[config.mk]
export PLATFORM = asap7
export DESIGN_NAME = cp0_exc_ctrl
export DESIGN_NICKNAME = d
export VERILOG_FILES = /design/src/rtl/cp0_pkg.sv /design/src/rtl/cp0_exc_ctrl.sv
export SDC_FILE = /design/constraint.sdc
export NUM_CORES = 1
export LEC_CHECK = 0
export ABC_AREA = 1
export BUFFER_PORTS_ARGS = -buffer_cell BUFx2_ASAP7_75t_R
export CAP_MARGIN = 20
export CORE_ASPECT_RATIO = 0.5
export CORE_MARGIN = 2.5
export CORE_UTILIZATION = 50
export CORNER = BC
export CTS_CLUSTER_DIAMETER = 15
export CTS_CLUSTER_SIZE = 8
export DETAILED_ROUTE_END_ITERATION = 16
export PLACE_DENSITY = 0.77
export RECOVER_POWER = 25
export SYNTH_ARGS = -nofsm -noshare
export SYNTH_HDL_FRONTEND = slang
export SYNTH_SLANG_ARGS = --single-unit
[constraint.sdc]
# times in ps, capacitances in fF
create_clock -name clk -period 289 [get_ports clk]
set_input_delay 57.8 -clock clk [delete_from_list [all_inputs] [get_ports clk]]
set_output_delay 57.8 -clock clk [all_outputs]
set_load 3 [all_outputs]
[src/rtl/cp0_pkg.sv]
// CP0 shared definitions: register numbers, exception codes, SR/Cause bit
// positions and the default handler/PRId values.
package cp0_pkg;

  // CP0 register numbers used by mfc0/mtc0
  localparam logic [4:0] CP0_SR    = 5'd12;
  localparam logic [4:0] CP0_CAUSE = 5'd13;
  localparam logic [4:0] CP0_EPC   = 5'd14;
  localparam logic [4:0] CP0_PRID  = 5'd15;

  // Exception codes; zero on the exception bus means "no exception"
  localparam logic [4:0] EXC_NONE = 5'd0;
  localparam logic [4:0] EXC_INT  = 5'd0;
  localparam logic [4:0] EXC_ADEL = 5'd4;
  localparam logic [4:0] EXC_ADES = 5'd5;
  localparam logic [4:0] EXC_RI   = 5'd10;
  localparam logic [4:0] EXC_OV   = 5'd12;

  // SR field positions
  localparam int SR_IE_BIT  = 0;
  localparam int SR_EXL_BIT = 1;
  localparam int SR_IM_LSB  = 10;
  localparam int SR_IM_MSB  = 15;

  // Cause field positions
  localparam int CAUSE_EXC_LSB = 2;
  localparam int CAUSE_EXC_MSB = 6;
  localparam int CAUSE_IP_LSB  = 10;
  localparam int CAUSE_IP_MSB  = 15;
  localparam int CAUSE_BD_BIT  = 31;

  localparam logic [31:0] HANDLER_ADDR_DEFAULT = 32'h0000_4180;
  localparam logic [31:0] PRID_DEFAULT         = 32'h0000_5A5A;

  // Exception-level state: NORMAL is SR.EXL=0, HANDLER is SR.EXL=1
  typedef enum logic {
    ST_NORMAL  = 1'b0,
    ST_HANDLER = 1'b1
  } exc_state_e;

endpackage

[src/rtl/cp0_exc_ctrl.sv]
// Coprocessor-0 exception responder. Arbitrates interrupts over synchronous
// exceptions, records EPC/Cause/BD, raises a same-cycle flush/redirect and
// serves mfc0/mtc0/eret. The SR.EXL bit is the NORMAL/HANDLER state flop.
module cp0_exc_ctrl
  import cp0_pkg::*;
#(
  parameter logic [31:0] HANDLER_ADDR = HANDLER_ADDR_DEFAULT,
  parameter logic [31:0] PRID_VAL     = PRID_DEFAULT
) (
  input  logic        clk,
  input  logic        reset,
  input  logic [31:0] pc_m,
  input  logic        bd_m,
  input  logic [4:0]  exc_code_m,
  input  logic [5:0]  hw_int,
  input  logic        we,
  input  logic [4:0]  addr,
  input  logic [31:0] wdata,
  input  logic        eret,
  output logic [31:0] rdata,
  output logic        req,
  output logic [31:0] redirect
);

  exc_state_e  state_q, state_d;
  logic [5:0]  im_q, im_d;
  logic        ie_q, ie_d;
  logic        bd_q, bd_d;
  logic [5:0]  ip_q, ip_d;
  logic [4:0]  exc_q, exc_d;
  logic [31:0] epc_q, epc_d;

  logic        int_req;
  logic        exc_req;
  logic [31:0] sr_word;
  logic [31:0] cause_word;

  // Arbitration: live hw_int gates interrupts; nothing is taken while in the handler
  always_comb begin
    int_req  = (|(hw_int & im_q)) & ie_q & (state_q == ST_NORMAL);
    exc_req  = (exc_code_m != EXC_NONE) & (state_q == ST_NORMAL);
    req      = int_req | exc_req;
    redirect = req ? HANDLER_ADDR : epc_q;
  end

  // Next-state: a taken exception overrides any mtc0/eret in the same cycle
  always_comb begin
    state_d = state_q;
    im_d    = im_q;
    ie_d    = ie_q;
    bd_d    = bd_q;
    ip_d    = hw_int;
    exc_d   = exc_q;
    epc_d   = epc_q;
    if (req) begin
      state_d = ST_HANDLER;
      bd_d    = bd_m;
      epc_d   = bd_m ? (pc_m - 32'd4) : pc_m;
      exc_d   = int_req ? EXC_INT : exc_code_m;
    end else begin
      if (we && (addr == CP0_SR)) begin
        im_d    = wdata[SR_IM_MSB:SR_IM_LSB];
        ie_d    = wdata[SR_IE_BIT];
        state_d = wdata[SR_EXL_BIT] ? ST_HANDLER : ST_NORMAL;
      end
      if (we && (addr == CP0_EPC)) begin
        epc_d = wdata;
      end
      // eret leaves the handler; harmless when already in NORMAL
      if (eret) begin
        state_d = ST_NORMAL;
      end
    end
  end

  // State registers with asynchronous active-low clear
  always_ff @(posedge clk or negedge reset) begin
    if (!reset) begin
      state_q <= ST_NORMAL;
      im_q    <= '0;
      ie_q    <= 1'b0;
      bd_q    <= 1'b0;
      ip_q    <= '0;
      exc_q   <= '0;
      epc_q   <= '0;
    end else begin
      state_q <= state_d;
      im_q    <= im_d;
      ie_q    <= ie_d;
      bd_q    <= bd_d;
      ip_q    <= ip_d;
      exc_q   <= exc_d;
      epc_q   <= epc_d;
    end
  end

  // Assemble architectural SR/Cause views; unlisted bits read as zero
  always_comb begin
    sr_word                              = '0;
    sr_word[SR_IM_MSB:SR_IM_LSB]         = im_q;
    sr_word[SR_EXL_BIT]                  = (state_q == ST_HANDLER);
    sr_word[SR_IE_BIT]                   = ie_q;
    cause_word                           = '0;
    cause_word[CAUSE_BD_BIT]             = bd_q;
    cause_word[CAUSE_IP_MSB:CAUSE_IP_LSB] = ip_q;
    cause_word[CAUSE_EXC_MSB:CAUSE_EXC_LSB] = exc_q;
  end

  // mfc0 read mux: current register contents, no bypass of a same-cycle write
  always_comb begin
    rdata = '0;
    case (addr)
      CP0_SR:    rdata = sr_word;
      CP0_CAUSE: rdata = cause_word;
      CP0_EPC:   rdata = epc_q;
      CP0_PRID:  rdata = PRID_VAL;
      default:   rdata = '0;
    endcase
  end

endmodule

==> summary.md, run 1 <==
| Metric | Value |
|---|---|
| Share of layout cells above drive strength 1 | `32.3%` |
| Depth of the CTS H-tree | `2` |
| Final hold vios | `0` |
| Initial Utilization | `approximately half` |
| Worst path cell trace | `INVx2 > NOR2x1 > INVx2 > AO31x2 > NAND2x2 > BUFx12f > NOR2x1 > BUFx3` |
| Leakage | `42.9 nW` |
| Crit path largest cell delay | `48 ps` |
| IO Count | `150` |
| Synthesized flop and latch total | `52` |
| CTS Hold Buffers Added | `0` |
| Status | `completed` |
| Dominant cell type by area after synthesis | `DFFASRHQNx1` |
| RePlAce Congestion | `0.578` |
| Area of the mapped netlist | `65.6 µm²` |
| Vias | `5397` |
| Nets | `827` |
| Largest net degree at the start of global routing | `53` |
| Global Route Usage Sum | `7.70%` |
| Worst Setup SP | `state_q` |
| Routed Antenna Nets | `0` |
| # setup viols final | `0` |
| Arrival @ worst endpoint | `231 ps` |
| Crit path kind | `flop to output pin` |
| Yosys cell types | `29` |
| Port Buffers | `~150` |
| Synth top cells by count | `NOR2x1, INVx1, DFFASRHQNx1` |
| Max Buffers Root-to-Sink | `2` |
| Mapped Cells | `545` |
| Antenna diode count | `0` |
| Setup ws final | `0.0750 ps` |
| CTS Buf Count | `5` |
| Residual DRC | `0` |
| Vias in the first global route | `5061` |
| Routed length per instance | `between 2 and 2.5 µm` |
| Top post-synthesis cells by area | `DFFASRHQNx1, NOR2x1, NAND2x1` |
| RSZ-0062 raised after global routing | `true` |
| Synth async-reset ratio | `100%` |
| Part of the power in registers | `30.1%` |
| Cell Pwr Density | `22200 nW/µm²` |
| First-pass GRT wire length | `2.70 mm` |
| Hold_sp | `hw_int[0]` |
| Total gr overflow | `0` |
| Ys flop type | `DFFASRHQNx1` |
| Worst-path fanout max | `28` |
| TritonCTS clock tree | `built` |
| Seq/Total Area, Yosys | `30.1%` |
| Clock sink total | `52` |
| Slew Limit Fails | `0` |
| Dpl hpwl | `1.51 mm` |
| Cell Int Power | `942 µW` |
| FF/Latch Area | `19.7 µm²` |
| Die footprint | `approximately 280 µm²` |
| Max frequency | `~3.5 GHz` |
| Comb pwr share | `60.3%` |
| Ys Warns | `1` |
| Mapped Avg Cell Area | `roughly 0.12 µm²` |
| P&R area growth vs syn | `23.6%` |
| Clk slew on worst S/H paths | `24 ps` |
| Synth top area share | `30.1%` |
| Period minus WS final | `289 ps` |
| DRT Pass-1 Iters | `4` |
| Crit path required time | `231 ps` |
| Footprint of the multi-input gates | `40.2 µm²` |
| Setup Skew | `3.70 ps` |
| Die H | `13.1 µm` |
| Worst Tran Pin Value | `193 ps` |
| Fill count | `767` |
| Max-Cap Viols | `0` |
| CP startpoint kind | `flop` |
| CP max stage cell | `DFFASRHQNx1` |
| Worst Setup End Kind | `output pin` |
| Worst min path class | `input pin to flop` |
| Die width | `21.2 µm` |
| Relative slew slack | `39.6%` |
| Tot Pwr | `approximately 1.8 mW` |
| Part of the cycle the worst path needs | `100%` |
| CTS root buffer | `BUFx4` |
| Core area | `126 µm²` |
| Worst reg2reg startpoint | `state_q` |
| Routed vias/inst | `6.74` |
| Pre-CTS WS | `roughly 24 ps` |
| VDD IR max | `8.44 mV` |
| Switching share of power | `47.6%` |
| Initial drt markers | `96` |
| Switch Pwr | `between 800 and 900 µW` |
| Cell with the most instances after synthesis | `NOR2x1` |
| Rows | `29` |
| Clock power frac | `9.5%` |
| Clock latency at the later pin of the worst-skew pair | `46 ps` |
| Worst hold slack | `around 10 ps` |
| Detailed Route WL | `1.81 mm` |
-- state kept, by name, indices dropped and copies added (netlist names) --
register  flops
bd_q          1
epc_q        32
exc_q         5
ie_q          1
im_q          6
ip_q          6
state_q       1
-- metal layers --
metal	track usage, %	part of all wire, %	routed length (µm)
M2	15.9	34	617
M3	14.2	42	766
M4	3.41	13	230
M5	4.32	11	198
M6	0	0	0
M7	0	0	0
-- cell families after synthesis --
kind of cell	after synthesis	share of synthesized area [%]
simple gates	243	35.6
buf+inv	112	8.59
flops	52	30.1
compound gates	120	21.5
xor+xnor	17	4.16
other cells	1	0.0667
-- cell usage in the layout (no fill, tap or decap) --
master and instances:
AO21x2 1, BUFx12 1, AO31x2 2, NAND3x1 15, BUFx12f 1, AO221x1 7
NOR2x1 103, INVx5 2, BUFx4 5, AOI21x1 31, AO22x1 3, OAI21x1 34
AO32x1 4, NOR3x1 3, AND2x2 23, INVx1 88, NAND2x1 51, AOI22x1 3
XOR2x2 8, DFFASRHQNx1 52, OR2x2 4, BUFx4f 1, NOR2x2 3, OAI22x1 8
TIEHIx1 52, AO21x1 19, BUFx2 142, NAND2x2 11, AND3x1 30, BUFx3 16
INVx2 3, OA21x2 8, XNOR2x2 9
-- through the flow --
stage | setup TNS [ps] | instances | area (µm²) | util, %
final | 0 | 801 | 81.0 | 64.1
after floorplan | 0 | 596 | 67.8 | -
after global routing | -10.8 | 801 | 81.0 | 64.1
after CTS | 0 | 801 | 80.8 | 63.9
after detailed placement | 0 | 792 | 79.6 | 63.0
after global placement | 0 | 792 | 79.6 | 63.0
-- path summary, 6_finish.rpt --
kind                                end  slack, ps  cells after the start
max in group asynchronous     epc_q[26]        205                      1
hold reg to reg               epc_q[11]         44                      1
setup reg to reg              epc_q[22]         54                      9
setup / recovery           redirect[28]       0.07                      8
hold / removal                  ip_q[0]         10                      1
min in group asynchronous      epc_q[4]         37                      1
-- critical path: cells and delay by family (launching register included) --
kind            cells  cell delay [ps]
compound gates      1               23
buf+inv             4               58
flops               1               48
simple gates        3               36
-- layout make-up --
cell class | count | share of cell area (%)
multi-input cells | 380 | 49.7
flip-flops and latches | 52 | 24.3
repair buffers | 160 | 15.0
inverters | 91 | 4.97
tie cells | 52 | 2.81
well taps | 58 | 2.09
clock buffers | 6 | 0.918
clock inverters | 2 | 0.252
-- what timing repair did --
action                     CTS  global route
pin swaps                    0             1
setup endpoints to repair   30            30
setup buffers                1             0
gates resized for setup      2            11
-- power groups by stage --
stage	registers (mW)	logic, mW	clock network, mW
4_1_cts	0.539	1.08	0.173
2_1_floorplan	0.533	0.830	0
5_1_grt	0.549	1.14	0.181
3_5_place_dp	0.548	1.07	0
6_report	0.542	1.08	0.171
3_3_place_gp	0.546	1.06	0
Note: power is estimated with default switching activity, not from simulation.
==> run 2: changes to the inputs <==
--- a/config.mk
+++ b/config.mk
@@ -17,6 +17,7 @@
 export DETAILED_ROUTE_END_ITERATION = 16
 export PLACE_DENSITY = 0.77
 export RECOVER_POWER = 25
+export REMOVE_ABC_BUFFERS = 1
 export SYNTH_ARGS = -nofsm -noshare
 export SYNTH_HDL_FRONTEND = slang
 export SYNTH_SLANG_ARGS = --single-unit
==> run 2 against run 1 <==
Against the previous run:
- the run now ends with setup timing unresolved
- routed wire length grew 0.28%
- via count shrank 0.13%
- worst setup slack lost 5.8 ps
- core utilization grew 0.25 points
- die area is the same
- clock power is essentially flat
- critical endpoint is now redirect[27]
- largest cell class unchanged
==> summary.md, run 2 (same netlist as run 1, synthesis figures left out) <==
| Metric | Value |
|---|---|
| TNS Setup | `-17.9 ps` |
| Commonest cells after routing, fill and taps aside | `BUFx2, NOR2x1, INVx1` |
| Status | `finished, violations left` |
| Clock sink total | `52` |
| Port Buffers | `149` |
| Failing checks | `setup timing` |
| Nets | `830` |
| DRT Pass-1 Iters | `4` |
| Initial Utilization | `51.9%` |
| First-pass GRT wire length | `2.74 mm` |
| Relative slew slack | `40.1%` |
| CTS root buffer | `BUFx4` |
| Worst Tran Pin Value | `around 190 ps` |
| Max frequency | `between 3 and 4 GHz` |
| Cell Pwr Density | `~22000 nW/µm²` |
| Setup Skew | `3.06 ps` |
| CP startpoint kind | `flop` |
| Tot Pwr | `1.80 mW` |
| Clock latency at the later pin of the worst-skew pair | `46 ps` |
| Clk slew on worst S/H paths | `23 ps` |
| Routed vias/inst | `6.70` |
| Part of the cycle the worst path needs | `102%` |
| Depth of the CTS H-tree | `2` |
| Worst hold slack | `between 9 and 10 ps` |
| VDD IR max | `9.76 mV` |
| Antenna diode count | `0` |
| Final Cell Area | `81.3 µm²` |
| Rows | `29` |
| Vias in the first global route | `5032` |
| Dpl hpwl | `approximately 1.5 mm` |
| Most common cell after layout, fill and taps aside | `BUFx2` |
| Worst-path fanout max | `24` |
| Arrival @ worst endpoint | `237 ps` |
| Slew Limit Fails | `0` |
| Crit path largest cell delay | `48 ps` |
| Max-Cap Viols | `0` |
| Total gr overflow | `0` |
| Die footprint | `278 µm²` |
| RePlAce Congestion | `0.573` |
| Largest register FFs | `32` |
| Vias | `~5400` |
| IO Count | `150` |
| Residual DRC | `0` |
| Global Route Usage Sum | `slightly below 8%` |
| Detailed Route WL | `1.82 mm` |
| DP Area | `80.0 µm²` |
| Placed insts | `795` |
| CP top delay family | `buffers and inverters` |
| Top reg by flops | `epc_q` |
| Initial drt markers | `around 110` |
| # setup viols final | `7` |
| CTS Buf Count | `5` |
| CP max stage cell | `DFFASRHQNx1` |
| Period minus WS final | `295 ps` |
| Finished Layout Cells | `804` |
| Setup ws final | `-5.71 ps` |
| Max Buffers Root-to-Sink | `2` |
| Final hold vios | `0` |
| Worst path cell trace | `INVx2 > NOR2x1 > INVx2 > AO31x2 > NAND2x2 > BUFx10 > NOR2x1 > BUFx3` |
| Top flop regs | `epc_q x32, im_q x6, ip_q x6` |
| CTS Hold Buffers Added | `0` |
| Core area | `126 µm²` |
| Crit path required time | `231 ps` |
| TritonCTS clock tree | `built` |
| Worst Setup End Kind | `output pin` |
| Leakage | `43.2 nW` |
| Worst min path class | `input pin to flop` |
| Crit path kind | `flop to output pin` |
| RSZ-0062 raised after global routing | `true` |
| Routed Antenna Nets | `0` |
| Routed length per instance | `about 2.3 µm` |
| Largest net degree at the start of global routing | `53` |
| P&R area growth vs syn | `24.1%` |
| Buf+Inv Stages, Crit Path | `4` |
| Share of layout cells above drive strength 1 | `32.6%` |
| Die width | `around 21 µm` |
| Post-Route Utilization | `around 64%` |
| Pre-CTS WS | `31.6 ps` |
| Die H | `13.1 µm` |
run 2: power breakdown:
| group | total (mW) | leakage, nW | internal [mW] | switching (mW) |
|---|---|---|---|---|
| combinational | 1.09 | 36.3 | 0.437 | 0.652 |
| clock | 0.172 | 0.772 | 0.0713 | 0.101 |
| sequential | 0.539 | 6.14 | 0.439 | 0.0995 |
run 2: worst paths after layout:
path / cells after the start / startpoint / slack [ps] / to
worst min-delay path: 1 / hw_int[2] / 10 / ip_q[2]
worst max register to register: 10 / state_q / 56 / epc_q[17]
min in group asynchronous: 1 / reset / 39 / epc_q[4]
worst min register to register: 1 / epc_q[2] / 44 / epc_q[2]
worst max-delay path: 8 / state_q / -6 / redirect[27]
max in group asynchronous: 1 / reset / 204 / epc_q[27]
run 2: layer usage:
| metal | GRT usage, % | vias to the layer above | wire (µm) |
|---|---|---|---|
| M7 | 0 | - | 0 |
| M6 | 0 | 0 | 0 |
| M5 | 4.33 | 0 | 172 |
| M4 | 3.82 | 110 | 247 |
| M3 | 14.1 | 351 | 761 |
| M2 | 16.4 | 2854 | 635 |
| M1 | - | 2075 | - |
run 2: worst register-to-register path, delay by kind of cell (launching register included):
family                 cells  stage delay, ps
flip-flops                 1              48
AO/OA/AOI/OAI              2              30
buffers and inverters      4              72
AND/OR/NAND/NOR            4              71
run 2: timing repair:
item | in CTS | in global routing
resized for setup | 1 | 11
setup endpoints to repair | 30 | 28
setup buffers | 1 | 0
run 2: final cells by class:
class,instances,area [µm²]
Clock inverter,2,0.204
Tap cell,58,1.69
Sequential cell,52,19.7
Clock buffer,6,0.744
Timing Repair Buffer,163,12.5
Multi-Input combinational cell,380,40.2
Tie cell,52,2.27
Fill cell,772,45.1
Inverter,91,4.02
